File: src/rtl/fill_pkg.sv
// Shared types for the rectangle filler: FSM state and fill-mode encodings.
package fill_pkg;

  typedef enum logic [1:0] {
    S_IDLE = 2'd0,
    S_FILL = 2'd1,
    S_DONE = 2'd2
  } state_t;

  localparam logic [1:0] MODE_SOLID  = 2'd0;
  localparam logic [1:0] MODE_STRIPE = 2'd1;
  localparam logic [1:0] MODE_CHECK  = 2'd2;
  localparam logic [1:0] MODE_RSVD   = 2'd3;

endpackage

File: src/rtl/fill_rect_if.sv
// Request/pixel bus between a fill requester (master) and fill_rect (slave).
interface fill_rect_if #(
  parameter int X_W      = 8,
  parameter int Y_W      = 7,
  parameter int COLOUR_W = 3
);
  logic                start;
  logic [1:0]          mode;
  logic [COLOUR_W-1:0] colour;
  logic [X_W-1:0]      x0, x1;
  logic [Y_W-1:0]      y0, y1;
  logic                done;
  logic                busy;
  logic [X_W-1:0]      vga_x;
  logic [Y_W-1:0]      vga_y;
  logic [COLOUR_W-1:0] vga_colour;
  logic                vga_plot;

  modport master (
    output start, mode, colour, x0, x1, y0, y1,
    input  done, busy, vga_x, vga_y, vga_colour, vga_plot
  );

  modport slave (
    input  start, mode, colour, x0, x1, y0, y1,
    output done, busy, vga_x, vga_y, vga_colour, vga_plot
  );
endinterface

File: src/rtl/fill_pattern.sv
// Combinational pixel colour generator: solid, column stripe or checkerboard.
module fill_pattern
  import fill_pkg::*;
#(
  parameter int COLOUR_W = 3
) (
  input  logic [1:0]          mode,
  input  logic [COLOUR_W-1:0] colour,
  input  logic [COLOUR_W-1:0] x_lo,
  input  logic                y_lsb,
  output logic [COLOUR_W-1:0] pix
);

  always_comb begin
    pix = colour;
    case (mode)
      MODE_STRIPE: pix = colour ^ x_lo;
      MODE_CHECK:  pix = (x_lo[0] == y_lsb) ? colour : ~colour;
      default:     pix = colour;  // solid and reserved
    endcase
  end

endmodule

File: src/rtl/fill_rect.sv
// Rectangle filler: emits one pixel per cycle, column-major, over a clamped box.
module fill_rect
  import fill_pkg::*;
#(
  parameter int SCREEN_W = 160,
  parameter int SCREEN_H = 120,
  parameter int X_W      = 8,
  parameter int Y_W      = 7,
  parameter int COLOUR_W = 3
) (
  input logic        clk,
  input logic        rst_n,
  fill_rect_if.slave bus
);

  localparam logic [X_W-1:0] X_MAX = X_W'(SCREEN_W - 1);
  localparam logic [Y_W-1:0] Y_MAX = Y_W'(SCREEN_H - 1);

  state_t              state;
  logic [1:0]          mode_q;
  logic [COLOUR_W-1:0] colour_q;
  logic [Y_W-1:0]      y0_q;
  logic [X_W-1:0]      x1c_q;
  logic [Y_W-1:0]      y1c_q;
  logic [X_W-1:0]      x_q;
  logic [Y_W-1:0]      y_q;
  logic                done_q, busy_q, plot_q;
  // Set when a request is taken; only a sampled low start clears it.
  logic                hold_off;

  logic [X_W-1:0] x1c;
  logic [Y_W-1:0] y1c;
  logic           empty;

  assign x1c   = (bus.x1 > X_MAX) ? X_MAX : bus.x1;
  assign y1c   = (bus.y1 > Y_MAX) ? Y_MAX : bus.y1;
  // Off-screen origins fall out here because the clamped far edge is below them.
  assign empty = (bus.x0 > x1c) || (bus.y0 > y1c);

  always_ff @(posedge clk or negedge rst_n) begin
    if (!rst_n) begin
      state    <= S_IDLE;
      mode_q   <= '0;
      colour_q <= '0;
      y0_q     <= '0;
      x1c_q    <= '0;
      y1c_q    <= '0;
      x_q      <= '0;
      y_q      <= '0;
      done_q   <= 1'b0;
      busy_q   <= 1'b0;
      plot_q   <= 1'b0;
      hold_off <= 1'b0;
    end else begin
      case (state)
        S_IDLE: begin
          if (!bus.start) begin
            hold_off <= 1'b0;
          end else if (!hold_off) begin
            hold_off <= 1'b1;
            mode_q   <= bus.mode;
            colour_q <= bus.colour;
            y0_q     <= bus.y0;
            x1c_q    <= x1c;
            y1c_q    <= y1c;
            x_q      <= bus.x0;
            y_q      <= bus.y0;
            if (empty) begin
              state  <= S_DONE;
              done_q <= 1'b1;
            end else begin
              state  <= S_FILL;
              busy_q <= 1'b1;
              plot_q <= 1'b1;
            end
          end
        end
        S_FILL: begin
          if (x_q == x1c_q && y_q == y1c_q) begin
            state  <= S_DONE;
            busy_q <= 1'b0;
            plot_q <= 1'b0;
            done_q <= 1'b1;
          end else if (y_q == y1c_q) begin
            y_q <= y0_q;
            x_q <= x_q + 1'b1;
          end else begin
            y_q <= y_q + 1'b1;
          end
        end
        S_DONE: begin
          if (!bus.start) begin
            state    <= S_IDLE;
            done_q   <= 1'b0;
            hold_off <= 1'b0;
          end
        end
        default: state <= S_IDLE;
      endcase
    end
  end

  assign bus.done     = done_q;
  assign bus.busy     = busy_q;
  assign bus.vga_plot = plot_q;
  assign bus.vga_x    = x_q;
  assign bus.vga_y    = y_q;

  // Stripe/checker only look at the low x bits; COLOUR_W must not exceed X_W.
  fill_pattern #(.COLOUR_W(COLOUR_W)) u_pattern (
    .mode   (mode_q),
    .colour (colour_q),
    .x_lo   (x_q[COLOUR_W-1:0]),
    .y_lsb  (y_q[0]),
    .pix    (bus.vga_colour)
  );

endmodule
File: src/flat_wrapper.sv
// flat-port wrapper written by rule: the top's interface ports become plain ports
module fill_rect_flat import fill_pkg::*;
#(
  parameter int SCREEN_W = 160,
  parameter int SCREEN_H = 120,
  parameter int X_W      = 8,
  parameter int Y_W      = 7,
  parameter int COLOUR_W = 3
)
  (clk, rst_n, bus_start, bus_mode, bus_colour, bus_x0, bus_x1, bus_y0, bus_y1, bus_done, bus_busy, bus_vga_x, bus_vga_y, bus_vga_colour, bus_vga_plot);
  fill_rect_if #(.X_W(X_W), .Y_W(Y_W), .COLOUR_W(COLOUR_W)) bus_i ();
  input logic clk;
  input logic rst_n;
  input wire logic [$bits(bus_i.start)-1:0] bus_start;
  input wire logic [$bits(bus_i.mode)-1:0] bus_mode;
  input wire logic [$bits(bus_i.colour)-1:0] bus_colour;
  input wire logic [$bits(bus_i.x0)-1:0] bus_x0;
  input wire logic [$bits(bus_i.x1)-1:0] bus_x1;
  input wire logic [$bits(bus_i.y0)-1:0] bus_y0;
  input wire logic [$bits(bus_i.y1)-1:0] bus_y1;
  output wire logic [$bits(bus_i.done)-1:0] bus_done;
  output wire logic [$bits(bus_i.busy)-1:0] bus_busy;
  output wire logic [$bits(bus_i.vga_x)-1:0] bus_vga_x;
  output wire logic [$bits(bus_i.vga_y)-1:0] bus_vga_y;
  output wire logic [$bits(bus_i.vga_colour)-1:0] bus_vga_colour;
  output wire logic [$bits(bus_i.vga_plot)-1:0] bus_vga_plot;
  assign bus_i.start = bus_start;
  assign bus_i.mode = bus_mode;
  assign bus_i.colour = bus_colour;
  assign bus_i.x0 = bus_x0;
  assign bus_i.x1 = bus_x1;
  assign bus_i.y0 = bus_y0;
  assign bus_i.y1 = bus_y1;
  assign bus_done = bus_i.done;
  assign bus_busy = bus_i.busy;
  assign bus_vga_x = bus_i.vga_x;
  assign bus_vga_y = bus_i.vga_y;
  assign bus_vga_colour = bus_i.vga_colour;
  assign bus_vga_plot = bus_i.vga_plot;
  fill_rect #(.SCREEN_W(SCREEN_W), .SCREEN_H(SCREEN_H), .X_W(X_W), .Y_W(Y_W), .COLOUR_W(COLOUR_W)) u_core (.clk(clk), .rst_n(rst_n), .bus(bus_i));
endmodule
File: config.mk
export PLATFORM = ihp-sg13g2
export DESIGN_NAME = fill_rect_flat
export DESIGN_NICKNAME = d
export VERILOG_FILES = /design/src/rtl/fill_pkg.sv /design/src/rtl/fill_rect_if.sv /design/src/rtl/fill_pattern.sv /design/src/rtl/fill_rect.sv /design/src/flat_wrapper.sv
export SDC_FILE = /design/constraint.sdc
export NUM_CORES = 1
export LEC_CHECK = 0
export BUFFER_PORTS_ARGS = -buffer_cell sg13g2_buf_2
export CAP_MARGIN = 10
export CORE_ASPECT_RATIO = 0.5
export CORE_MARGIN = 20
export CORE_UTILIZATION = 38
export CTS_CLUSTER_DIAMETER = 200
export CTS_CLUSTER_SIZE = 5
export DETAILED_ROUTE_END_ITERATION = 6
export HOLD_SLACK_MARGIN = 0.03
export PLACE_DENSITY = 0.66
export SYNTH_ARGS = -nofsm -noshare
export SYNTH_HDL_FRONTEND = slang
export SYNTH_SLANG_ARGS = --single-unit
File: constraint.sdc
create_clock -name clk -period 1.7 [get_ports clk]
set_input_delay 0.085 -clock clk [delete_from_list [all_inputs] [get_ports clk]]
set_output_delay 0.085 -clock clk [all_outputs]
set_load 0.03 [all_outputs]
==> results of run 1 <==
[synthesized netlist by cell type, types with 2 or more instances]
cell type | number | area [um^2]
sg13g2_o21ai_1 | 55 | 499
sg13g2_dfrbpq_1 | 47 | 2300
sg13g2_nand2_1 | 36 | 261
sg13g2_inv_1 | 30 | 163
sg13g2_a21oi_1 | 23 | 209
sg13g2_mux2_1 | 19 | 345
sg13g2_xor2_1 | 19 | 276
sg13g2_nor2_1 | 14 | 102
sg13g2_nor2b_1 | 13 | 118
sg13g2_a22oi_1 | 11 | 119
sg13g2_buf_1 | 9 | 65.3
sg13g2_nand2b_1 | 9 | 81.6
sg13g2_nand4_1 | 9 | 98.0
sg13g2_a21o_1 | 8 | 102
sg13g2_nand3_1 | 7 | 63.5
sg13g2_a221oi_1 | 5 | 72.6
sg13g2_nor3_1 | 5 | 45.4
sg13g2_xnor2_1 | 5 | 72.6
sg13g2_and2_1 | 4 | 36.3
sg13g2_buf_4 | 4 | 58.1
sg13g2_nor4_1 | 3 | 32.7
sg13g2_buf_2 | 2 | 18.1
sg13g2_nand2b_2 | 2 | 29.0
sg13g2_nand3b_1 | 2 | 25.4
[through the flow]
stage	std cells	setup slack [ps]	power (mW)	hold slack, ps	instance area, um^2
floorplan	348	412	3.92	181	5300
CTS	429	285	5.18	87.6	6110
finish	429	283	5.14	101	6110
detailed placement	419	206	4.51	275	5890
global placement	419	222	4.48	274	5890
global route	429	139	5.46	92.3	6110
[area by class of cell]
| type | instances | share of cell area [%] |
|---|---|---|
| Clock buffer | 9 | 3.47 |
| Inverter | 30 | 2.67 |
| Sequential cell | 47 | 37.7 |
| Multi-Input combinational cell | 256 | 44.1 |
| Clock inverter | 1 | 0.0891 |
| Timing Repair Buffer | 86 | 12.0 |
[cell families after synthesis]
group                  after synthesis
multiplexers                        20
buffers and inverters               45
AND/OR/NAND/NOR                    110
XOR/XNOR                            24
AO/OA/AOI/OAI                      102
flip-flops                          47
[flip-flops by register name, indices dropped and copies added (netlist names)]
name              count
u_core.colour_q       3
u_core.bus.busy       1
u_core.bus.done       1
u_core.y1c_q          7
u_core.y0_q           7
u_core.bus.vga_x      8
u_core.state          2
u_core.mode_q         2
u_core.x1c_q          8
u_core.hold_off       1
u_core.bus.vga_y      7
[path summary, 6_finish.rpt]
| path | endpoint | slack [ps] | cells past startpoint |
|---|---|---|---|
| min in group asynchronous | u_core.y0_q[0]$_DFFE_PN0P_ | 130 | 1 |
| max in group asynchronous | u_core.bus.vga_x[4]$_DFFE_PN0P_ | 1080 | 3 |
| worst max-delay path | u_core.bus.vga_x[4]$_DFFE_PN0P_ | 280 | 7 |
| worst min-delay path | u_core.mode_q[0]$_DFFE_PN0P_ | 100 | 2 |
| worst min register to register | u_core.y0_q[3]$_DFFE_PN0P_ | 280 | 2 |
| worst max register to register | u_core.bus.vga_x[4]$_DFFE_PN0P_ | 280 | 7 |
[power groups by stage]
stage | sequential, mW | clock (mW) | combinational [mW]
finish | 2.52 | 0.661 | 1.96
global route | 2.58 | 0.718 | 2.16
global placement | 2.53 | 0 | 1.95
CTS | 2.53 | 0.674 | 1.98
floorplan | 2.64 | 0 | 1.28
detailed placement | 2.53 | 0 | 1.98
[per-layer routing]
layer	wire length (um)	global-route usage (%)
Metal3	4770	9.57
Metal5	24	0
Metal4	189	0
Metal2	5740	14.1
==> metrics.log, run 1 <==
INFO  metric sw_frac_of_total = 32.1%
INFO  metric ir_drop = 9.88 mV
INFO  metric detailed_place_hpwl = 8640 um
INFO  metric num_io_pins = 59
INFO  metric areaGrowthSynthToFinish = 15.3%
INFO  metric syn_avg_cell_area = 15.2 um^2
INFO  metric placeableCoreArea = 13200 um^2
INFO  metric gp_routability_congestion = 0.492
INFO  metric cts_made_buffers = 9
INFO  metric grt_pass1_wl = 17200 um
INFO  metric drv_fanout = 0
INFO  metric cts.sinks = 47
INFO  metric critical_path.max_fanout = 8
INFO  metric yosysSeqAreaShare = 43.4%
INFO  metric synth-simple-area-share = 18.5%
INFO  metric grt_max_degree = 9
INFO  metric clk_latency = 170 ps
INFO  metric synth.cell_area = 5300 um^2
INFO  metric grt_overflow = 0
INFO  metric setup_violations = 0
INFO  metric p_clk_share = 12.9%
INFO  metric n_antenna_cell = 0
INFO  metric cts_root_buf = sg13g2_buf_8
INFO  metric post-route-period-util = 83.3%
INFO  metric cap_violations = 0
INFO  metric netlist-cell-type-count = 31
INFO  metric total_number_of_nets_in_the_final_design = 468
INFO  metric fill_cell_count = 807
INFO  metric drtAntennaViolNets = 0
INFO  metric post_drt_wl_per_cell = 25.0 um
INFO  metric cts_max_level = 3
INFO  metric synth_compound_gate_area_share = 18.9%
INFO  metric synth.mux.area_fraction = 6.88%
INFO  metric postCtsResizedCells = 0
INFO  metric fp.dieH = 124 um
INFO  metric finalHoldViolations = 0
INFO  metric port_buffers = 58
INFO  metric cp.arrival = 1450 ps
INFO  metric report.final.slew_viol_count = 0
INFO  metric internal-power = 3.49 mW
INFO  metric clockBufferDepth = 2
INFO  metric worstSetupStartpoint = u_core.bus.vga_y[5]$_DFFE_PN0P_
INFO  metric layout_commonest_cell = sg13g2_buf_2
INFO  metric cts_tree = done
INFO  metric run_status = complete, no violations
INFO  metric worst_hold_startpoint = bus_mode[0]
INFO  metric rows = 21
INFO  metric rsz_0062_raised_after_global_routing = no
INFO  metric vias_per_cell = 6.14
INFO  metric cp_common_cell = sg13g2_a22oi_1
INFO  metric fmax = 706 MHz
INFO  metric crit_path_cell_trace = xor2_1 -> nor3_1 -> nand2_1 -> a22oi_1 -> buf_1 -> o21ai_1 -> a22oi_1
INFO  metric ys.warnings.count = 1
INFO  metric post_route_cells_drive_above_1_share = 17.5%
INFO  metric floorplan.initialDensity = 40.1%
INFO  metric period_needed = 1420 ps
INFO  metric n_tap_cell = 0
INFO  metric synth_cells = 348
INFO  metric crit_type = reg -> reg
INFO  metric grt_pass1_vias = 2737
INFO  metric commonest_non_fill_non_tap_cells_in_the_layout = sg13g2_buf_2, sg13g2_o21ai_1, sg13g2_dfrbpq_1, sg13g2_nand2_1, sg13g2_inv_1
INFO  metric die_x = 207 um
INFO  metric share_of_total_power_in_combinational_logic = 38.0%
INFO  metric start_kind = flop
INFO  metric worst_clock_skew = 3.11 ps
INFO  metric worst_relative_slew_slack = 87.5%
INFO  metric worst-slew-pin-transition = 314 ps
INFO  metric clk_transition_reported_paths = 30 ps
INFO  metric setup_tns = 0 ps
INFO  metric core_utilization_of_the_finished_layout = 46.2%
INFO  metric power_per_cell_area = 841 nW/um^2
INFO  metric worstPathBufferInverterCount = 1
INFO  metric drt_first_iter_violations = 124
INFO  metric final-seq-area = 2300 um^2
INFO  metric grt_usage = 5.80%
INFO  metric yosys.area_share.xor_xnor = 6.57%
INFO  metric detailedRoute.firstPassIterationCount = 4
INFO  metric antenna_found_initial = 0
INFO  metric routed_wl = 10700 um
INFO  metric crit_required = 1730 ps
INFO  metric cpPeakStageDelay = 220 ps
INFO  metric leakage = 475 nW
INFO  metric main_combinational_cell_family_by_area_after_synthesis = compound AO/OA/AOI/OAI gates
INFO  metric hold_buffers = 0
INFO  metric syn_nets = 386
INFO  metric holdCritPathClass = in -> reg
INFO  metric critical_path.endpoint_type = flop
INFO  metric drcViolationCount = 0
INFO  metric multi_input_logic_area = 2690 um^2
INFO  metric ys_ff_latch = 47
INFO  metric total_switching_power = 1.65 mW
INFO  metric vias = 2634
INFO  metric cpLargestDelayFamily = compound AO/OA/AOI/OAI gates
INFO  metric die_area = 25600 um^2
INFO  metric synth_top_flop_cell = sg13g2_dfrbpq_1
INFO  metric cp_slowest_cell = sg13g2_dfrbpq_1
INFO  metric r2r-start = u_core.bus.vga_y[5]$_DFFE_PN0P_
INFO  metric sequentialPowerShare = 49.1%
INFO  metric postCtsSetupRepairBufs = 0
No activity file was read; power rests on OpenSTA's default activity.
==> inputs of run 2 (changes only) <==
==> constraint.sdc (replaced) <==
create_clock -name clk -period 1.4 [get_ports clk]
set_input_delay 0.07 -clock clk [delete_from_list [all_inputs] [get_ports clk]]
set_output_delay 0.07 -clock clk [all_outputs]
set_load 0.03 [all_outputs]
==> run 2 against run 1 <==
  * Combinational power up 33%
  * Register-to-register slack lost 190 ps
  * Final cell count is 3.5% higher
  * Sequential power increased by 19%
  * Maximum frequency increased by 8.2%
  * Global-route usage about the same
  * Worst setup slack worse by 190 ps
  * Clock-buffer cell count did not move
  * Hold slack lost 15 ps
  * Critical endpoint is now u_core.bus.vga_x[7]$_DFFE_PN0P_
==> metrics.log, run 2 (same netlist as run 1, synthesis figures left out) <==
INFO  metric run_status = complete, no violations
INFO  metric clk_transition_reported_paths = 30 ps (about the same)
INFO  metric detailed_place_hpwl = 8830 um (+2.3%)
INFO  metric post-route-period-util = 93.5% (+10 points)
INFO  metric die_area = 25600 um^2 (unchanged)
INFO  metric metal3RoutedLength = 4940 um (+3.6%)
INFO  metric worst_clock_skew = 4.04 ps (+0.926 ps)
INFO  metric fp.dieH = 124 um (unchanged)
INFO  metric post_drt_wl_per_cell = 24.4 um (-2.3%)
INFO  metric worstRegToRegCells = 8 (+1)
INFO  metric wire_length_on_metal2 = 5740 um (about the same)
INFO  metric power.total = 6.41 mW (+25%)
INFO  metric layout_commonest_cell = sg13g2_buf_2
INFO  metric detailedRoute.firstPassIterationCount = 4 (unchanged)
INFO  metric rows = 21 (unchanged)
INFO  metric worst_hold_startpoint = bus_colour[2]
INFO  metric port_buffers = 58 (unchanged)
INFO  metric cts_tree = done
INFO  metric vias = 2618 (-0.61%)
INFO  metric clk_latency = 170 ps (about the same)
INFO  metric n_antenna_cell = 0 (unchanged)
INFO  metric power_per_cell_area = 1020 nW/um^2 (+21%)
INFO  metric worst_relative_slew_slack = 90.4% (+2.9 points)
INFO  metric detailroute.wirelength.metal4 = 156 um (-17%)
INFO  metric crit_required = 1450 ps (-280 ps)
INFO  metric setup_violations = 0 (unchanged)
INFO  metric crit_type = reg -> reg
INFO  metric timing.hold.ws = 86.0 ps (-15.0 ps)
INFO  metric gp_routability_congestion = 0.490 (-0.37%)
INFO  metric drtAntennaViolNets = 0 (unchanged)
INFO  metric cts_root_buf = sg13g2_buf_8
INFO  metric drcViolationCount = 0 (unchanged)
INFO  metric leakage = 467 nW (-1.7%)
INFO  metric hold_path_end = u_core.colour_q[2]$_DFFE_PN0P_
INFO  metric grt_usage = 5.84% (+0.038 points)
INFO  metric post_route_cells_drive_above_1_share = 19.4% (+1.9 points)
INFO  metric setup_tns = 0 ps (unchanged)
INFO  metric drt_first_iter_violations = 83 (-33%)
INFO  metric cap_violations = 0 (unchanged)
INFO  metric vias_per_cell = 5.90 (-4.0%)
INFO  metric report.final.slew_viol_count = 0 (unchanged)
INFO  metric finalHoldViolations = 0 (unchanged)
INFO  metric holdCritPathClass = in -> reg
INFO  metric critical_path.max_fanout = 5 (-3)
INFO  metric cts_made_buffers = 9 (unchanged)
INFO  metric total_number_of_nets_in_the_final_design = 483 (+3.2%)
INFO  metric start_kind = flop
INFO  metric min_delay_path_depth = 2 (unchanged)
INFO  metric floorplan.initialDensity = 40.1% (unchanged)
INFO  metric rsz_0062_raised_after_global_routing = no
INFO  metric drv_fanout = 0 (unchanged)
INFO  metric cp.arrival = 1360 ps (-90 ps)
INFO  metric grt_pass1_vias = 2800 (+2.3%)
INFO  metric r2r-end = u_core.bus.vga_x[7]$_DFFE_PN0P_
INFO  metric final_area = 6290 um^2 (+3.0%)
INFO  metric cts.sinks = 47 (unchanged)
INFO  metric placeableCoreArea = 13200 um^2 (unchanged)
INFO  metric num_io_pins = 59 (unchanged)
INFO  metric reg2reg_slack = 90 ps (-190 ps)
INFO  metric worst-slew-pin-transition = 241 ps (-72.9 ps)
INFO  metric cts_max_level = 3 (unchanged)
INFO  metric critical_path.endpoint_type = flop
INFO  metric r2r-start = u_core.bus.vga_x[1]$_DFFE_PN0P_
INFO  metric clockBufferDepth = 2 (unchanged)
INFO  metric areaGrowthSynthToFinish = 18.7%
INFO  metric detailed_place.area = 6030 um^2 (+2.4%)
INFO  metric commonest_non_fill_non_tap_cells_in_the_layout = sg13g2_buf_2, sg13g2_o21ai_1, sg13g2_dfrbpq_1, sg13g2_nand2_1, sg13g2_buf_1
INFO  metric grt_max_degree = 9 (unchanged)
INFO  metric ir_drop = 7.55 mV (-24%)
INFO  metric die_x = 207 um (unchanged)
INFO  metric grt_pass1_wl = 17300 um (+0.42%)
INFO  metric fmax = 764 MHz (+8.2%)
INFO  metric n_tap_cell = 0 (unchanged)
INFO  metric routed_wl = 10800 um (+1.1%)
INFO  metric period_needed = 1310 ps (-108 ps)
INFO  metric antenna_found_initial = 0 (unchanged)
INFO  metric hold_buffers = 0 (unchanged)
INFO  metric grt_overflow = 0 (unchanged)
-- run 2: cell count changes in the layout (fill, tap and decap cells not counted), sizes merged --
cell  previous run  this run
buf             95       110
-- run 2: worst max-delay path, stage by stage (launching register included) --
cell,delay [ps]
sg13g2_dfrbpq_1,190
sg13g2_buf_1,130
sg13g2_and3_1,180
sg13g2_and2_1,130
sg13g2_and2_1,130
sg13g2_and2_1,140
sg13g2_nand4_1,140
sg13g2_o21ai_1,70
sg13g2_a21oi_1,90
-- run 2: layer usage --
layer	vias up	global-route usage, %	share of wire [%]
Metal5	-	0	0
Metal4	0	0	1.4
Metal3	32	9.85	46
Metal2	1149	13.9	53
Metal1	1437	-	-
-- run 2: layout make-up --
class	instances	area, um^2
flip-flops and latches	47	2300
fillers	788	6930
multi-input cells	256	2710
inverters	30	163
repair buffers	101	891
clock buffers	9	212
clock inverters	1	5.44
-- run 2: per-stage QoR --
step	instances	worst slack, ps	util [%]
after detailed placement	432	13.1	45.6
final	444	91.0	47.6
after floorplan	348	112	-
after CTS	443	12.9	47.3
after global routing	444	6.13	47.6
after global placement	432	54.7	45.6
-- run 2: worst max path at each step --
stage / end / cells after the start / from / slack, ps
after global placement: u_core.bus.vga_y[5]$_DFFE_PN0P_ / 6 / u_core.bus.vga_x[6]$_DFFE_PN0P_ / 50
after detailed placement: u_core.bus.vga_y[6]$_DFFE_PN0P_ / 7 / u_core.bus.vga_x[6]$_DFFE_PN0P_ / 10
final: u_core.bus.vga_x[7]$_DFFE_PN0P_ / 8 / u_core.bus.vga_x[1]$_DFFE_PN0P_ / 90
after floorplan: u_core.bus.vga_y[6]$_DFFE_PN0P_ / 7 / u_core.bus.vga_y[1]$_DFFE_PN0P_ / 110
after CTS: u_core.bus.vga_y[6]$_DFFE_PN0P_ / 7 / u_core.bus.vga_x[6]$_DFFE_PN0P_ / 10
after global routing: u_core.bus.vga_y[0]$_DFFE_PN0P_ / 8 / u_core.y1c_q[0]$_DFFE_PN0P_ / 6
-- run 2: what timing repair did --
action / in CTS / in global routing
setup buffers: 1 / 1
pin swaps: 1 / 1
endpoints found under the setup margin: 1 / 12
resized for setup: 0 / 3
-- run 2: where the power goes --
part,internal (mW),switching (mW)
Combinational,1.16,1.44
Clock,0.474,0.319
Sequential,2.72,0.295
==> inputs of run 3 (changes only) <==
--- a/config.mk
+++ b/config.mk
@@ -13,7 +13,6 @@
 export CTS_CLUSTER_DIAMETER = 200
 export CTS_CLUSTER_SIZE = 5
 export DETAILED_ROUTE_END_ITERATION = 6
-export HOLD_SLACK_MARGIN = 0.03
 export PLACE_DENSITY = 0.66
 export SYNTH_ARGS = -nofsm -noshare
 export SYNTH_HDL_FRONTEND = slang
==> constraint.sdc (replaced) <==
create_clock -name clk -period 1.6 [get_ports clk]
set_input_delay 0.08 -clock clk [delete_from_list [all_inputs] [get_ports clk]]
set_output_delay 0.08 -clock clk [all_outputs]
set_load 0.03 [all_outputs]
==> run 3 against run 2 <==
  * Utilization decreased by 1.2 points
  * Final cell count decreased by 2.7%
  * Largest cell class unchanged
  * Clock skew decreased by 0.75 ps
  * First-iteration DRC count increased by 23%
  * Flip-flop and latch count unchanged
  * Clock-buffer cell count unchanged
  * Hold slack improved by 8.2 ps
  * Clock power decreased by 11%
  * Global-route usage about the same
  * Combinational power decreased by 18%
  * Register-to-register slack improved by 50 ps
  * Power decreased by 14%
  * Critical path type unchanged
==> metrics.log, run 3 (same netlist as run 1, synthesis figures left out) <==
INFO  metric placeableCoreArea = 13200 um^2 (unchanged)
INFO  metric critical_path.endpoint_type = flop
INFO  metric fill_cell_count = 832 (+5.6%)
INFO  metric postCtsResizedCells = 0 (unchanged)
INFO  metric worst_relative_slew_slack = 86.9% (-3.5 points)
INFO  metric setup_tns = 0 ps (unchanged)
INFO  metric cts_tree = done
INFO  metric rows = 21 (unchanged)
INFO  metric hold_buffers = 0 (unchanged)
INFO  metric place.detailed.instances = 422 (-2.3%)
INFO  metric cap_violations = 0 (unchanged)
INFO  metric cp.arrival = 1520 ps (+160 ps)
INFO  metric drt_first_iter_violations = 102 (+23%)
INFO  metric holdCritPathClass = in -> reg
INFO  metric layout_commonest_cell = sg13g2_buf_2
INFO  metric clk_transition_reported_paths = 30 ps (about the same)
INFO  metric cts_max_level = 3 (unchanged)
INFO  metric grt_max_degree = 9 (unchanged)
INFO  metric port_buffers = 58 (unchanged)
INFO  metric cts_root_buf = sg13g2_buf_8
INFO  metric finalHoldViolations = 0 (unchanged)
INFO  metric grt_pass1_wl = 17400 um (+0.42%)
INFO  metric setup_violations = 0 (unchanged)
INFO  metric fp.dieH = 124 um (unchanged)
INFO  metric drv_fanout = 0 (unchanged)
INFO  metric worst-slew-pin-transition = 329 ps (+88.2 ps)
INFO  metric drtAntennaViolNets = 0 (unchanged)
INFO  metric antenna_found_initial = 0 (unchanged)
INFO  metric leakage = 467 nW (about the same)
INFO  metric post_drt_wl_per_cell = 25.1 um (+2.8%)
INFO  metric worst_clock_skew = 3.29 ps (-0.748 ps)
INFO  metric gp_routability_congestion = 0.493 (+0.49%)
INFO  metric critical_path.max_fanout = 8 (+3)
INFO  metric drcViolationCount = 0 (unchanged)
INFO  metric post_route_cells_drive_above_1_share = 17.4% (-2.0 points)
INFO  metric die_area = 25600 um^2 (unchanged)
INFO  metric areaGrowthSynthToFinish = 15.7%
INFO  metric floorplan.initialDensity = 40.1% (unchanged)
INFO  metric num_io_pins = 59 (unchanged)
INFO  metric die_x = 207 um (unchanged)
INFO  metric detailed_place_hpwl = 8730 um (-1.1%)
INFO  metric ir_drop = 12.5 mV (+65%)
INFO  metric vias_per_cell = 6.01 (+2.0%)
INFO  metric grt_pass1_vias = 2740 (-2.1%)
INFO  metric timing.hold.ws = 94.2 ps (+8.17 ps)
INFO  metric n_antenna_cell = 0 (unchanged)
INFO  metric pre_cts_slack = 97.4 ps (+84.3 ps)
INFO  metric postCtsSetupRepairBufs = 0 (-1)
INFO  metric vias = 2598 (-0.76%)
INFO  metric n_tap_cell = 0 (unchanged)
INFO  metric finalNonFillerCells = 432 (-2.7%)
INFO  metric post-route-period-util = 91.2% (-2.3 points)
INFO  metric crit_required = 1660 ps (+210 ps)
INFO  metric rsz_0062_raised_after_global_routing = no
INFO  metric grt_overflow = 0 (unchanged)
INFO  metric cts.sinks = 47 (unchanged)
INFO  metric clk_latency = 180 ps (about the same)
INFO  metric clockBufferDepth = 2 (unchanged)
INFO  metric period_needed = 1460 ps (+151 ps)
INFO  metric report.final.slew_viol_count = 0 (unchanged)
INFO  metric run_status = complete, no violations
INFO  metric fmax = 685 MHz (-10%)
INFO  metric timing.final.ws_setup = 140 ps (+49.2 ps)
INFO  metric routed_wl = 10800 um (about the same)
INFO  metric grt_usage = 5.84% (+0.0076 points)
INFO  metric crit_type = reg -> reg
INFO  metric start_kind = flop
INFO  metric commonest_non_fill_non_tap_cells_in_the_layout = sg13g2_buf_2, sg13g2_o21ai_1, sg13g2_dfrbpq_1, sg13g2_nand2_1, sg13g2_inv_1
INFO  metric detailedRoute.firstPassIterationCount = 4 (unchanged)
INFO  metric power_per_cell_area = 898 nW/um^2 (-12%)
INFO  metric total_number_of_nets_in_the_final_design = 471 (-2.5%)
INFO  metric cts_made_buffers = 9 (unchanged)
==> run 3: final timing paths <==
path	start	end	slack [ps]	depth (start not counted)
max	u_core.bus.vga_y[0]$_DFFE_PN0P_	u_core.bus.vga_y[4]$_DFFE_PN0P_	140	8
min	bus_colour[2]	u_core.colour_q[2]$_DFFE_PN0P_	90	2
max reg2reg	u_core.bus.vga_y[0]$_DFFE_PN0P_	u_core.bus.vga_y[4]$_DFFE_PN0P_	140	8
min reg2reg	u_core.y0_q[4]$_DFFE_PN0P_	u_core.y0_q[4]$_DFFE_PN0P_	290	2
max in group asynchronous	rst_n	u_core.y1c_q[4]$_DFFE_PN0P_	1000	3
min in group asynchronous	rst_n	u_core.y0_q[0]$_DFFE_PN0P_	150	1
==> run 3: worst max-delay path: stages, from the launching register on <==
cell and delay [ps]:
sg13g2_dfrbpq_1 200, sg13g2_xor2_1 130, sg13g2_nor4_2 240, sg13g2_nand2_1 160, sg13g2_buf_1 220, sg13g2_mux2_1 180, sg13g2_nand2_1 50, sg13g2_o21ai_1 50
sg13g2_mux2_1 110
==> run 3: per-stage QoR <==
| step | instance area (um^2) | utilization [%] | power [mW] |
|---|---|---|---|
| after floorplan | 5300 | - | 4.16 |
| after global placement | 5910 | 44.7 | 4.78 |
| after detailed placement | 5910 | 44.7 | 4.82 |
| after CTS | 6130 | 46.4 | 5.53 |
| after global routing | 6130 | 46.4 | 5.81 |
| final | 6130 | 46.4 | 5.50 |
==> run 3: layout make-up <==
| type | count | area (um^2) | share of cell area (%) |
|---|---|---|---|
| Clock inverter | 1 | 5.44 | 0.0888 |
| Timing Repair Buffer | 89 | 755 | 12.3 |
| Multi-Input combinational cell | 256 | 2690 | 43.9 |
| Sequential cell | 47 | 2300 | 37.6 |
| Inverter | 30 | 163 | 2.66 |
| Clock buffer | 9 | 212 | 3.46 |
==> run 3: layer usage <==
layer	share of wire, %	routed length, um	global-route usage (%)
Metal2	55	6000	14.5
Metal3	43	4700	9.41
Metal4	1.3	142	0
Metal5	0	0	0
==> run 3: report_power, final <==
part           internal [mW]  switching [mW]
Sequential              2.38           0.291
Clock                  0.415           0.292
Combinational          0.929            1.20
Total                   3.72            1.79
